<file path="src/rtl/led_panel_pkg.sv">
// Shared scan-state encoding, colour bit positions and default panel geometry
// for the LED panel scan path.
package led_panel_pkg;

  localparam int DEF_COLS = 32;
  localparam int DEF_ROWS = 16;
  localparam int DEF_HOLD = 64;

  localparam int ROW_W = $clog2(DEF_ROWS);
  localparam int COL_W = $clog2(DEF_COLS);

  // Bit positions inside the {r,g,b} pixel word coming from the framebuffer.
  localparam int RGB_R = 2;
  localparam int RGB_G = 1;
  localparam int RGB_B = 0;

  typedef enum logic [2:0] {
    ARST,
    FETCH,
    SETUP,
    SCLK,
    LATCH,
    DISPLAY,
    ADVANCE
  } scan_state_t;

endpackage

</file>
<file path="src/rtl/led_scan_hold_timer.sv">
// Loadable down-counter that paces how long a latched row stays un-blanked.
// It steps once per enabled tick, sticks at zero and flags it.
module led_scan_hold_timer #(
  parameter int W = 7
) (
  input  logic         CLK,
  input  logic         rst,
  input  logic         i_load,
  input  logic [W-1:0] i_loadVal,
  input  logic         i_dec,
  output logic         o_zero
);

  logic [W-1:0] r_count;

  always_ff @(posedge CLK) begin
    if (rst) begin
      r_count <= '0;
    end else if (i_load) begin
      r_count <= i_loadVal;
    end else if (i_dec && (r_count != '0)) begin
      r_count <= r_count - 1'b1;
    end
  end

  assign o_zero = (r_count == '0);

endmodule

</file>
<file path="src/rtl/led_scan_ctrl.sv">
// Scan sequencer: fetches each row from the framebuffer, shifts it out, latches it,
// shows it for a hold time and steps the panel row counter. Option macro: LED_SCAN_BRIGHT_EN.
module led_scan_ctrl
  import led_panel_pkg::*;
#(
  parameter int COLS       = DEF_COLS,
  parameter int ROWS       = DEF_ROWS,
  parameter int HOLD_TICKS = DEF_HOLD
) (
  input  logic                                  CLK,
  input  logic                                  rst,
  input  logic                                  tick,
  output logic                                  pix_req,
  output logic [$clog2(ROWS)+$clog2(COLS)-1:0]  pix_addr,
  input  logic                                  pix_ack,
  input  logic [2:0]                            pix_rgb,
  output logic                                  red_out,
  output logic                                  green_out,
  output logic                                  blue_out,
  output logic                                  sclk_out,
  output logic                                  latch_out,
  output logic                                  blank_out,
  output logic                                  aclk_out,
  output logic                                  arst_out,
  output logic                                  frame_done
`ifdef LED_SCAN_BRIGHT_EN
  ,
  input  logic [7:0]                            brightness
`endif
);

  localparam int ROW_BITS = $clog2(ROWS);
  localparam int COL_BITS = $clog2(COLS);
`ifdef LED_SCAN_BRIGHT_EN
  localparam int HOLD_W = 8;
`else
  localparam int HOLD_W = $clog2(HOLD_TICKS + 1);
`endif

  scan_state_t         r_state;
  logic [ROW_BITS-1:0] r_row;
  logic [COL_BITS-1:0] r_col;
  logic                r_arstPend;

  logic [ROW_BITS-1:0] w_rowNext;
  logic [COL_BITS-1:0] w_colNext;
  logic                w_lastRow;
  logic                w_lastCol;
  logic                w_holdLoad;
  logic                w_holdDec;
  logic                w_holdZero;
  logic [HOLD_W-1:0]   w_holdVal;
  logic                w_skipDisplay;

  assign w_rowNext  = r_row + 1'b1;
  assign w_colNext  = r_col + 1'b1;
  assign w_lastRow  = (r_row == ROW_BITS'(ROWS - 1));
  assign w_lastCol  = (r_col == COL_BITS'(COLS - 1));
  assign w_holdLoad = (r_state == LATCH) && tick;
  assign w_holdDec  = (r_state == DISPLAY) && tick;

`ifdef LED_SCAN_BRIGHT_EN
  assign w_holdVal     = brightness - 8'd1;
  assign w_skipDisplay = (brightness == 8'd0);
`else
  assign w_holdVal     = HOLD_W'(HOLD_TICKS - 1);
  assign w_skipDisplay = 1'b0;
`endif

  led_scan_hold_timer #(
    .W(HOLD_W)
  ) u_holdTimer (
    .CLK       (CLK),
    .rst       (rst),
    .i_load    (w_holdLoad),
    .i_loadVal (w_holdVal),
    .i_dec     (w_holdDec),
    .o_zero    (w_holdZero)
  );

  // Outputs are registered alongside the state so they change on the same edge
  // as the transition. latch/aclk/arst/frame_done are one-CLK entry pulses; after
  // a reset the ARST pulse is still owed, so ARST issues it before waiting for tick.
  always_ff @(posedge CLK) begin
    if (rst) begin
      r_state    <= ARST;
      r_row      <= '0;
      r_col      <= '0;
      r_arstPend <= 1'b1;
      pix_req    <= 1'b0;
      pix_addr   <= '0;
      red_out    <= 1'b0;
      green_out  <= 1'b0;
      blue_out   <= 1'b0;
      sclk_out   <= 1'b0;
      latch_out  <= 1'b0;
      blank_out  <= 1'b1;
      aclk_out   <= 1'b0;
      arst_out   <= 1'b0;
      frame_done <= 1'b0;
    end else begin
      latch_out  <= 1'b0;
      aclk_out   <= 1'b0;
      arst_out   <= 1'b0;
      frame_done <= 1'b0;
      case (r_state)
        ARST: begin
          r_row <= '0;
          r_col <= '0;
          if (r_arstPend) begin
            arst_out   <= 1'b1;
            r_arstPend <= 1'b0;
          end else if (tick) begin
            r_state  <= FETCH;
            pix_req  <= 1'b1;
            pix_addr <= '0;
          end
        end
        FETCH: begin
          if (pix_ack) begin
            red_out   <= pix_rgb[RGB_R];
            green_out <= pix_rgb[RGB_G];
            blue_out  <= pix_rgb[RGB_B];
            pix_req   <= 1'b0;
            r_state   <= SETUP;
          end
        end
        SETUP: begin
          if (tick) begin
            sclk_out <= 1'b1;
            r_state  <= SCLK;
          end
        end
        SCLK: begin
          if (tick) begin
            sclk_out <= 1'b0;
            if (w_lastCol) begin
              r_col     <= '0;
              latch_out <= 1'b1;
              r_state   <= LATCH;
            end else begin
              r_col    <= w_colNext;
              pix_req  <= 1'b1;
              pix_addr <= {r_row, w_colNext};
              r_state  <= FETCH;
            end
          end
        end
        LATCH: begin
          if (tick) begin
            if (w_skipDisplay) begin
              frame_done <= w_lastRow;
              aclk_out   <= !w_lastRow;
              r_state    <= ADVANCE;
            end else begin
              blank_out <= 1'b0;
              r_state   <= DISPLAY;
            end
          end
        end
        DISPLAY: begin
          if (tick && w_holdZero) begin
            blank_out  <= 1'b1;
            frame_done <= w_lastRow;
            aclk_out   <= !w_lastRow;
            r_state    <= ADVANCE;
          end
        end
        ADVANCE: begin
          if (tick) begin
            if (w_lastRow) begin
              r_row    <= '0;
              r_col    <= '0;
              arst_out <= 1'b1;
              r_state  <= ARST;
            end else begin
              r_row    <= w_rowNext;
              pix_req  <= 1'b1;
              pix_addr <= {w_rowNext, {COL_BITS{1'b0}}};
              r_state  <= FETCH;
            end
          end
        end
        default: r_state <= ARST;
      endcase
    end
  end

endmodule
</file>
<file path="config.mk">
export PLATFORM = ihp-sg13g2
export DESIGN_NAME = led_scan_ctrl
export DESIGN_NICKNAME = d
export VERILOG_FILES = /design/src/rtl/led_panel_pkg.sv /design/src/rtl/led_scan_hold_timer.sv /design/src/rtl/led_scan_ctrl.sv
export SDC_FILE = /design/constraint.sdc
export NUM_CORES = 1
export LEC_CHECK = 0
export BUFFER_PORTS_ARGS = -buffer_cell sg13g2_buf_2
export CAP_MARGIN = 20
export CELL_PAD_IN_SITES_DETAIL_PLACEMENT = 1
export CELL_PAD_IN_SITES_GLOBAL_PLACEMENT = 1
export CORE_ASPECT_RATIO = 0.5
export CORE_UTILIZATION = 35
export DETAILED_ROUTE_END_ITERATION = 7
export GPL_TIMING_DRIVEN = 0
export PLACE_DENSITY_LB_ADDON = 0.1
export SETUP_SLACK_MARGIN = 0.15
export SYNTH_ARGS = -nofsm -noshare
export SYNTH_HDL_FRONTEND = slang
export SYNTH_SLANG_ARGS = --single-unit
</file>
<file path="constraint.sdc">
create_clock -name CLK -period 1.53 [get_ports CLK]
set_clock_uncertainty 0.15 [all_clocks]
set_input_delay 0.0765 -clock CLK [delete_from_list [all_inputs] [get_ports CLK]]
set_output_delay 0.0765 -clock CLK [all_outputs]
set_load 0.03 [all_outputs]
</file>
* Word-level counts from Yosys, hierarchy flattened
Cells that the tools add are included.
** Storage, ports and cells
- Bits of input ports :: 7
- Output and inout bits :: 19
- Register bits :: 39
** Operators by class
- Mux-type cells :: 45
- $add $sub $neg :: 3
- Reduce and logical (&&, ||, !) cells :: 25
- Equality and inequality tests :: 19
- Bitwise gates (word level) :: 4
** Operators with widths (number)
- $mux 9 :: 6
- $mux 3 :: 9
- $pmux 9 s3 :: 1
- $pmux 3 s7 :: 1
- $mux 5 :: 4
- $ne 2x2->1 const B :: 10
- $reduce_and 8->1 :: 2
- $pmux 5 s3 :: 1
- $mux 1 :: 14
- $mux 6 :: 2
- $eq 3x3->1 const B :: 3
- $mux 4 :: 2
- $pmux 4 s2 :: 1
- $reduce_bool 2->1 :: 4
- $logic_not 7->1 :: 1
- $reduce_and 7->1 :: 1
- $reduce_bool 7->1 :: 1
- $sub 7x1->7 const B :: 1
- $eq 3x2->1 const B :: 2
- $pmux 1 s2 :: 3
- $reduce_and 3->1 :: 2
- $reduce_or 3->1 :: 2
- $add 5x1->5 const B :: 1
- $eq 5x5->1 const B :: 1
- 14 further kinds :: 21

* Logic depth before layout (Yosys ltp)
Gate-level depths: netlist (run 1).
- Word-level depth :: 5
- Gate-level depth with buffers :: 7

* Cells and area by module
A second synthesis (run 1) with hierarchy kept.
** Unflattened totals
- Cells, all modules :: 265
- Area total of the unflattened synthesis :: 3986.0 um^2
** Modules (own cells, without submodules)
- led_scan_ctrl :: sequential area each 1567.6 um^2, area each 3218.5 um^2, cells an instance 215, instances 1
- led_scan_hold_timer :: sequential area each 342.9 um^2, area each 767.5 um^2, cells an instance 50, instances 1

* Least setup slack after synthesis (run 1)
Ideal clock, no wire load.
- Path kind :: register to register
- From :: register u_holdTimer.r_count[0]
- To :: register u_holdTimer.r_count[2]
- Arrival time :: 0.953 ns
- Clock period less this slack :: 1.230 ns
- Data required time :: 1.254 ns
- Setup time :: 0.126 ns
- Stages on the path, launching flop included :: 7
- Path slack :: 0.300 ns
- Cell sequence :: dfrbpq_1 > or3_1 > buf_4 > nor4_2 > nor4_1 > xnor2_1 > a21oi_1
** On the way
- Longest elaborated chain between the ends :: 3
- Elaborated cells between the ends (all ways) :: 6
- Classes of those cells :: add/sub (1); mux (2); reduce/logical (3)
** Ends and longest elaborated chain
- start: declaration :: RTL line led_scan_hold_timer.sv:14 : logic [W-1:0] r_count;
- start signal: assignment :: RTL line led_scan_hold_timer.sv:20 : r_count <= i_loadVal;
- start signal: assignment :: RTL line led_scan_hold_timer.sv:22 : r_count <= r_count - 1'b1;
- $sub 7x1->7 / $reduce_bool 7->1 (equally long branches) :: RTL line led_scan_hold_timer.sv:22, led_scan_hold_timer.sv:21
- $mux 6 / $logic_and 1x1->1 (equally long branches) :: RTL line led_scan_hold_timer.sv:21 : end else if (i_dec && (r_count != '0)) begin
- $mux 6 / $reduce_bool 2->1 (equally long branches)
Several ways; a longest one is shown, not always the timed one. The select of a mux whose other input is x is not followed.
A chain may end at the register's enable or synchronous reset.

* Worst setup path after layout (run 1)
- From :: register r_state[2]
- To :: register pix_addr[4]
** On the way
- Longest elaborated chain between the ends :: 3
- Elaborated cells between the ends (all ways) :: 12
- Classes of those cells :: eq/ne (8); mux (1); reduce/logical (3)
** Ends and longest elaborated chain
- start: declaration :: RTL line led_scan_ctrl.sv:40 : scan_state_t r_state;
- start signal: assignment :: RTL line led_scan_ctrl.sv:86 : r_state <= ARST;
- start signal: assignment :: RTL line led_scan_ctrl.sv:114 : r_state <= FETCH;
- start signal: assignment :: RTL line led_scan_ctrl.sv:125 : r_state <= SETUP;
- $eq 3x2->1, or another cell as far along :: RTL line led_scan_ctrl.sv:106 : case (r_state)
- $ne 2x2->1 (no line) / $reduce_bool 3->1 (equally long branches)
- $reduce_and 7->1 (no line)
- end signal: assignment :: RTL line led_scan_ctrl.sv:144 : pix_addr <= {r_row, w_colNext};
- end signal: assignment :: RTL line led_scan_ctrl.sv:179 : pix_addr <= {w_rowNext, {COL_BITS{1'b0}}};
- end: declaration :: RTL line led_scan_ctrl.sv:14 : output logic [$clog2(ROWS)+$clog2(COLS)-1:0] pix_addr,
Several ways; a longest one is shown, not always the timed one.

==> results.md, run 1 <==
* Status: complete, no violations
* Final WS setup at 190.4 ps
* Final Max Tran Viols at 0
* Yosys warning count at 1
* Detailed Place HPWL at 6801 um
* Clock root buffer: buf_8
* CP startpoint: r_state[2]
* Least-Margin Pin Slew at 317.3 ps
* RSZ-0062 raised after global routing: yes
* Syn Inst Count at 255
* Setup crit end: pix_addr[4]
* R2r setup slk at 190 ps
* Cts bufs inserted at 9
* Main synth FF type: dfrbpq_1
* Worst-path cell chain: buf_8 -> buf_16 -> or3_1 -> and2_1 -> nor2b_2 -> buf_1 -> or4_1 -> a21oi_1
* Register area share after synthesis at 46.68%
* Number of port buffers at 24
* Vias in the first global route at 2209
* I/O Pins at 26
* First-pass GRT wire length at 14540 um
* Setup tns final at 0 ps
* Layout Cells excl Fill at 375
* Initial core utilization at 37.34%
* Routed wl Metal4 at 110 um
* CP Class: register to register
* TritonRoute pass-1 iters at 6
* RePlAce Congestion at 0.4856
* Post-synth design cell area at 4093 um^2
* CP max-delay cell: or4_1
* Clock Latency Late Sink at 180 ps
* Initial antenna violation count at 0
* Min-delay worst type: input pin to register
* Drc violations at 0
* Drt first-iter violations at 217
* Layout area overhead at 32.49%
* Yosys top cell area share at 46.68%
* WP data arrival at 1240 ps
* Total routed wirelength at 9324 um
* # clock sinks at 39
* Worst slew margin at 87.35%
* Critical Path RT at 1430 ps
* Site row count at 19
* # setup viols final at 0
* Commonest cells post-synth: 39 x dfrbpq_1, 26 x a21oi_1, 22 x o21ai_1, 17 x nor2_1, 14 x nand2_1
* Register bit total from synthesis at 39
* Post-synth top area cell: dfrbpq_1
* Max VDD drop at 4903 uV
* ANT nets after route at 0
* Core footprint at 10960 um^2
* CP Launch Type: register
* Worst hold path depth at 3
* Share of layout cells above drive strength 1 at 22.40%
* P per Cell Area at 455.2 nW/um^2
* WL Metal2 at 4834 um
* Final-stage net count at 383
* CTS tree: built
* Placed Area at 4688 um^2
* Largest net degree at the start of global routing at 9
* Post-layout util at 49.47%
* Reg2reg path depth at 8
* WL per Instance at 24.86 um
* Placed Cells at 331
* Endpoint class of the critical path: register
* N_taps at 0
* Avg Inst Size Synth at 16.05 um^2
* Die area at 20950 um^2
* Reg2reg end: pix_addr[4]
* Clock Pin Slew Worst Setup and Hold Paths at 30 ps
* GRT Total Usage at 6.311%
* Clk buf depth at 2
* Fin area at 5423 um^2
* Count leader, synth: dfrbpq_1
* Yosys cell types at 34
* Min cycle time layout at 1340 ps
* Via density at 5.669
* Max-fanout violation count at 0
* Endpoints failing hold at 0
* LEAKAGE at 346.6 nW
* Die width at 187.9 um
* Place WS at -181.3 ps
* Die height at 111.5 um
* Reg2reg start: r_state[2]
* Total grt overflow at 0
* Metal3 wire length at 4380 um
* Max Fanout on Critical Path at 8
* Fill cell count at 750
* Max_cap viols at 0
* Largest stage delay, worst path at 200 ps
* Synth area leaders: dfrbpq_1 47%, a21oi_1 5.8%, o21ai_1 4.9%, mux2_1 4.0%, xnor2_1 3.2%
* DR vias at 2126
* Tcrit/Tclk final at 87.56%
* Diodes inserted at 0
* FMAX at 0.7465 GHz
* H-tree depth at 3
per-stage QoR:
step           power (W)  hold WS (ps)
5_1_grt         0.002568         5.106
2_1_floorplan   0.001619         71.77
4_1_cts         0.002458        0.7351
3_3_place_gp    0.001687         137.2
6_report        0.002469         14.08
3_5_place_dp    0.001697         138.8
metal layers:
metal | GRT usage (%) | share of wire [%] | vias to the layer above
Metal2 | 14.98 | 52 | 961
Metal4 | 0 | 1.2 | 0
Metal5 | 0 | 0 | -
Metal3 | 10.79 | 47 | 26
Metal1 | - | - | 1139
power breakdown:
part,internal [W],switching [W]
clock,0.000433,0.000287
combinational,0.000147,0.000174
sequential,0.00142,0.0000119
total,0.00200,0.000473
cell type report:
class / instances / area, um^2 / area share (%)
Clock buffer: 9 / 212.3 / 3.914
Tie cell: 39 / 283.0 / 5.219
Buffer: 20 / 226.8 / 4.182
Timing Repair Buffer: 72 / 720.3 / 13.28
Sequential cell: 39 / 1927 / 35.53
Multi-Input combinational cell: 189 / 2016 / 37.17
Clock inverter: 1 / 5.443 / 0.1004
Inverter: 6 / 32.66 / 0.6022
how the worst min path moves through the flow:
| stage | start | to | slack [ps] |
|---|---|---|---|
| floorplan | pix_ack | r_state[1] | 70 |
| global placement | u_holdTimer.r_count[6] | u_holdTimer.r_count[6] | 140 |
| detailed placement | pix_addr[2] | pix_addr[2] | 140 |
| CTS | pix_rgb[1] | green_out | 0.7 |
| global route | pix_rgb[2] | red_out | 5 |
| finish | pix_rgb[0] | blue_out | 10 |
sequential cells by signal, summed over array words and instances (netlist names):
signal	cells
pix_addr	9
r_row	4
aclk_out	1
red_out	1
blue_out	1
blank_out	1
pix_req	1
frame_done	1
r_col	5
r_state	3
green_out	1
sclk_out	1
arst_out	1
latch_out	1
u_holdTimer.r_count	7
r_arstPend	1
cells by family (layout without fill, tap and decap cells):
group | after synthesis | after routing | synth area share [%]
other | 1 | 39 | 0.1773
flip-flops | 39 | 39 | 46.68
AO/OA/AOI/OAI | 58 | 58 | 13.60
multiplexers | 9 | 9 | 3.990
buffers and inverters | 26 | 108 | 5.364
XOR/XNOR | 9 | 9 | 3.192
AND/OR/NAND/NOR | 113 | 113 | 27.00
critical path, delay by kind of cell (launching register included):
| family | cells | cell delay (ps) |
|---|---|---|
| simple gates | 4 | 570 |
| buf+inv | 3 | 240 |
| compound gates | 1 | 70 |
| flops | 1 | 180 |
layout by cell type, fill, tap and decap left out, types with 5 or more instances in the layout:
master / instances
buf_1: 40
tiehi: 39
buf_2: 36
dfrbpq_1: 30
a21oi_1: 24
o21ai_1: 22
buf_8: 16
nor2_1: 16
nand2_1: 14
and2_1: 10
nor3_1: 9
mux2_1: 9
xnor2_1: 9
dfrbpq_2: 9
nor2b_1: 8
inv_1: 7
nand3_1: 7
buf_4: 6
a22oi_1: 5
or2_1: 5
timing repair:
| action | 4_1_cts | 5_1_grt |
|---|---|---|
| resized for setup | 26 | 21 |
| endpoints found under the hold margin | 1 | 1 |
| hold buffers | 1 | 1 |
| cloned | 0 | 0 |
| pin swaps | 8 | 9 |
| setup buffers | 12 | 20 |
| endpoints found under the setup margin | 31 | 29 |
Note: power is estimated with default switching activity, not from simulation.
==> run 2, diff against run 1 <==
==> constraint.sdc (replaced) <==
create_clock -name CLK -period 1.2 [get_ports CLK]
set_clock_uncertainty 0.15 [all_clocks]
set_input_delay 0.06 -clock CLK [delete_from_list [all_inputs] [get_ports CLK]]
set_output_delay 0.06 -clock CLK [all_outputs]
set_load 0.03 [all_outputs]
==> results.md, run 2 (synthesis results as in run 1) <==
* Placed Area at 4785 um^2 (+2.1%)
* Die area at 20950 um^2 (unchanged)
* P per Cell Area at 532.7 nW/um^2 (+17%)
* Detailed Place HPWL at 7038 um (+3.5%)
* CP Depth at 11 (+3)
* CP Class: register to register
* CP Launch Type: register
* Clock root buffer: buf_8
* WL per Instance at 25.99 um (+4.5%)
* Endpoint class of the critical path: register
* ANT nets after route at 0 (unchanged)
* Number of port buffers at 24 (unchanged)
* Site row count at 19 (unchanged)
* Min cycle time layout at 1336 ps (-3.822 ps)
* Worst path most repeated cell: buf_16
* Tcrit/Tclk final at 111.3% (+24 points)
* Min-delay worst type: input pin to register
* I/O Pins at 26 (unchanged)
* LEAKAGE at 296.0 nW (-15%)
* Buffers and inverters on the worst path at 7 (+4)
* Diodes inserted at 0 (unchanged)
* Clock Latency Late Sink at 180 ps (about the same)
* Via density at 5.470 (-3.5%)
* Worst-path cell chain: buf_8 -> buf_16 -> buf_16 -> buf_16 -> nand3_1 -> buf_2 -> buf_8 -> nor3_2 -> buf_1 -> nor2b_1 -> a21oi_1
* Most common cell after layout, fill and taps aside: buf_1
* Vias in the first global route at 2375 (+7.5%)
* Max VDD drop at 6050 uV (+23%)
* Share of layout cells above drive strength 1 at 31.65% (+9.3 points)
* Max-fanout violation count at 0 (unchanged)
* Fin area at 6347 um^2 (+17%)
* CTS tree: built
* Critical Path RT at 1090 ps (-340 ps)
* Clk buf depth at 2 (unchanged)
* Reg2reg path depth at 11 (+3)
* Max Fanout on Critical Path at 8 (unchanged)
* Reg2reg start: r_state[2]
* Cts bufs inserted at 9 (unchanged)
* Commonest cells after routing, fill and taps aside: 58 x buf_1, 39 x buf_2, 39 x tiehi
* Initial core utilization at 37.34% (unchanged)
* Least-Margin Pin Slew at 274.5 ps (-42.71 ps)
* Reg2reg end: u_holdTimer.r_count[0]
* CP max-delay cell: dfrbpq_1
* Final WS setup at -135.8 ps (-326.2 ps)
* GRT Total Usage at 7.076% (+0.77 points)
* Largest stage delay, worst path at 190 ps (about the same)
* Drc violations at 0 (unchanged)
* Final Max Tran Viols at 0 (unchanged)
* Final-stage net count at 419 (+9.4%)
* Max_cap viols at 0 (unchanged)
* Die height at 111.5 um (unchanged)
* Core footprint at 10960 um^2 (unchanged)
* Setup crit end: u_holdTimer.r_count[0]
* Total grt overflow at 0 (unchanged)
* Drt first-iter violations at 188 (-13%)
* Layout area overhead at 55.05%
* Top reg by flops: pix_addr
* N_taps at 0 (unchanged)
* Total routed wirelength at 10840 um (+16%)
* Top flop regs: pix_addr x9, u_holdTimer.r_count x7, r_col x5
* H-tree depth at 3 (unchanged)
* DR vias at 2281 (+7.3%)
* RePlAce Congestion at 0.4835 (-0.43%)
* Die width at 187.9 um (unchanged)
* Initial antenna violation count at 0 (unchanged)
* Max FFs per register at 9 (unchanged)
* FMAX at 0.7486 GHz (+0.29%)
* # clock sinks at 39 (unchanged)
* Status: finished, violations left
* Worst slew margin at 89.05% (+1.7 points)
* WP data arrival at 1230 ps (about the same)
* R2r setup slk at -140 ps (-330 ps)
* Total Power at 0.003381 W (+37%)
* CP startpoint: r_state[2]
* RSZ-0062 raised after global routing: yes
* Largest net degree at the start of global routing at 9 (unchanged)
* Clock Pin Slew Worst Setup and Hold Paths at 30 ps (about the same)
* TritonRoute pass-1 iters at 4 (-2)
* Failing checks: setup timing
* First-pass GRT wire length at 16510 um (+14%)
* Top Family by Delay on Critical Path: buffers and inverters
* # setup viols final at 34 (+34)
* Endpoints failing hold at 0 (unchanged)
==> run 2: changes by cell type in the layout (fill, tap and decap cells not counted), moves of 5 or more <==
cell | previous run | this run
buf_1 | 40 | 58
buf_8 | 16 | 27
buf_16 | 1 | 8
nand2_1 | 14 | 9
nand2_2 | 0 | 5
nor2_1 | 16 | 11
nor2_2 | 2 | 7
==> run 2: cell type report <==
cell class                 instances  area (um^2)
buffer                            20        370.1
clock buffer                      15        255.8
clock inverter                     1        5.443
fill                             735         4616
inverter                           6        32.66
multi-input combinational        189         2156
sequential                        39         1929
tie                               39        283.0
timing repair buffer             108         1315
==> run 2: metrics by stage <==
step,hold slack (ps),std cells,util (%),setup slack [ps],setup TNS (ps)
2_1_floorplan,54.90,293,-,7.631,0
3_3_place_gp,136.0,317,42.72,-210.0,-2792
3_5_place_dp,144.7,331,43.64,-482.2,-10480
4_1_cts,42.85,396,55.35,-106.4,-1561
5_1_grt,71.77,417,57.89,-193.9,-4927
6_report,51.57,417,57.89,-135.8,-2609
==> run 2: power breakdown <==
part	total [W]	switching, W	internal (W)
Sequential	0.00182	0.0000152	0.00180
Clock	0.000984	0.000374	0.000609
Combinational	0.000577	0.000268	0.000309
==> run 2: repair_timing <==
item,CTS,global route
hold endpoints to repair,4,0
pin swaps,37,22
gates resized for setup,78,21
endpoints found under the setup margin,38,38
setup buffers,45,21
hold buffers,4,0
==> run 2: worst min-delay path, stage by stage <==
cell and delay (ps):
buf_2 80, buf_1 110, and3_1 90
==> run 2: worst min-delay path by stage <==
stage | from | to | slack, ps | cells after the start
after floorplan | pix_ack | r_state[1] | 50 | 2
after global placement | u_holdTimer.r_count[6] | u_holdTimer.r_count[6] | 140 | 2
after detailed placement | pix_addr[7] | pix_addr[7] | 140 | 2
after CTS | tick | latch_out | 40 | 3
after global routing | tick | latch_out | 70 | 3
final | tick | latch_out | 50 | 3
==> run 2: layer usage <==
layer   global-route usage [%]  share of wire, %  routed length, um
Metal3                   11.15                44               4754
Metal4                  0.1101               3.8                409
Metal5                       0                 0                  0
Metal2                   17.97                52               5673
==> run 3, diff against run 2 <==
==> constraint.sdc (replaced) <==
create_clock -name CLK -period 1.5 [get_ports CLK]
set_clock_uncertainty 0.15 [all_clocks]
set_input_delay 0.075 -clock CLK [delete_from_list [all_inputs] [get_ports CLK]]
set_output_delay 0.075 -clock CLK [all_outputs]
set_load 0.03 [all_outputs]
==> results.md, run 3 (synthesis results as in run 1) <==
* Clock Pin Slew Worst Setup and Hold Paths at 30 ps (about the same)
* Routed wl Metal4 at 59 um (-86%)
* Die height at 111.5 um (unchanged)
* Critical Path RT at 1400 ps (+310 ps)
* Max FFs per register at 9 (unchanged)
* Placed Area at 4688 um^2 (-2.0%)
* Final WS setup at 178.3 ps (+314.2 ps)
* # clock sinks at 39 (unchanged)
* I/O Pins at 26 (unchanged)
* FMAX at 0.7566 GHz (+1.1%)
* Share of layout cells above drive strength 1 at 23.28% (-8.4 points)
* RePlAce Congestion at 0.4856 (+0.43%)
* WP data arrival at 1220 ps (about the same)
* Commonest cells after routing, fill and taps aside: 41 x buf_1, 39 x tiehi, 38 x buf_2
* Drc violations at 0 (unchanged)
* Top reg by flops: pix_addr
* Initial core utilization at 37.34% (unchanged)
* Final Max Tran Viols at 0 (unchanged)
* Least-Margin Pin Slew at 291.9 ps (+17.33 ps)
* Number of port buffers at 24 (unchanged)
* Status: complete, no violations
* Die width at 187.9 um (unchanged)
* H-tree depth at 3 (unchanged)
* Clock Latency Late Sink at 180 ps (about the same)
* Largest net degree at the start of global routing at 9 (unchanged)
* Cts bufs inserted at 9 (unchanged)
* TritonRoute pass-1 iters at 4 (unchanged)
* GRT Total Usage at 6.377% (-0.70 points)
* Fin area at 5501 um^2 (-13%)
* WL Metal2 at 5047 um (-11%)
* Place WS at -211.3 ps (+270.9 ps)
* Max Fanout on Critical Path at 8 (unchanged)
* Min-delay worst type: input pin to register
* Total routed wirelength at 9477 um (-13%)
* Detailed Place HPWL at 6801 um (-3.4%)
* Worst slew margin at 88.36% (-0.69 points)
* Metal3 wire length at 4370 um (-8.1%)
* Layout area overhead at 34.40%
* Max_cap viols at 0 (unchanged)
* Uppermost routed layer: Metal4
* N_taps at 0 (unchanged)
* Total grt overflow at 0 (unchanged)
* DR vias at 2103 (-7.8%)
* LEAKAGE at 341.3 nW (+15%)
* Drt first-iter violations at 179 (-4.8%)
* Via density at 5.563 (+1.7%)
* Max-fanout violation count at 0 (unchanged)
* CTS tree: built
* RSZ-0062 raised after global routing: yes
* Endpoint class of the critical path: register
* Clock root buffer: buf_8
* Initial antenna violation count at 0 (unchanged)
* CP Launch Type: register
* Most common cell after layout, fill and taps aside: buf_1
* Top flop regs: pix_addr x9, u_holdTimer.r_count x7, r_col x5
* Vias in the first global route at 2218 (-6.6%)
* Tcrit/Tclk final at 88.11% (-23 points)
* Min cycle time layout at 1322 ps (-14.15 ps)
* Max VDD drop at 5530 uV (-8.6%)
* WL per Instance at 25.07 um (-3.5%)
* Final-stage net count at 386 (-7.9%)
* ANT nets after route at 0 (unchanged)
* Clk buf depth at 2 (unchanged)
* Die area at 20950 um^2 (unchanged)
* P per Cell Area at 458.9 nW/um^2 (-14%)
* Core footprint at 10960 um^2 (unchanged)
* Endpoints failing hold at 0 (unchanged)
* Diodes inserted at 0 (unchanged)
* First-pass GRT wire length at 14700 um (-11%)
* # setup viols final at 0 (-100%)
* Site row count at 19 (unchanged)
* CP Class: register to register
run 3: final cells by class:
type | count | area (um^2)
Buffer | 20 | 235.9
Clock buffer | 9 | 212.3
Clock inverter | 1 | 5.443
Fill cell | 758 | 5461
Inverter | 6 | 32.66
Multi-Input combinational cell | 189 | 2030
Sequential cell | 39 | 1925
Tie cell | 39 | 283.0
Timing Repair Buffer | 75 | 776.6
run 3: what timing repair did:
item                                   in CTS  in global routing
setup buffers                              14                 21
hold buffers                                2                  0
setup endpoints to repair                  33                 29
cloned                                      0                  0
resized for setup                          29                 25
pin swaps                                   8                 16
endpoints found under the hold margin       2                  0
run 3: final timing paths:
check	startpoint	end	slack [ps]	depth (start not counted)
setup / recovery	r_state[2]	pix_addr[4]	180	8
hold / removal	pix_rgb[0]	blue_out	10	3
hold reg to reg	pix_addr[2]	pix_addr[2]	150	2
setup reg to reg	r_state[2]	pix_addr[4]	180	8
run 3: worst max-delay path: stages (launching register included):
cell and delay (ps):
dfrbpq_2 180, buf_8 80, buf_16 70, or3_1 150, and2_1 90, nor2b_2 120
buf_1 80, or4_1 200, a21oi_1 70
run 3: through the flow:
stage / total power [W] / instances / utilization, % / setup TNS [ps] / hold slack, ps
CTS: 0.002511 / 357 / 47.53 / 0 / 1.618
global placement: 0.001720 / 317 / 41.84 / 0 / 137.2
detailed placement: 0.001731 / 331 / 42.77 / -1608 / 138.8
floorplan: 0.001652 / 293 / - / 0 / 70.27
finish: 0.002525 / 378 / 50.18 / 0 / 13.55
global route: 0.002629 / 378 / 50.18 / 0 / 3.247
run 3: metal layers:
layer   GRT usage (%)  vias to the layer above
Metal4              0                        0
Metal1              -                     1144
Metal2          15.31                      941
Metal3          10.77                       18
Metal5              0                        -
run 3: where the power goes:
| part | switching [W] | internal [W] |
|---|---|---|
| Combinational | 0.000179 | 0.000158 |
| Clock | 0.000289 | 0.000442 |
| Sequential | 0.0000124 | 0.00144 |
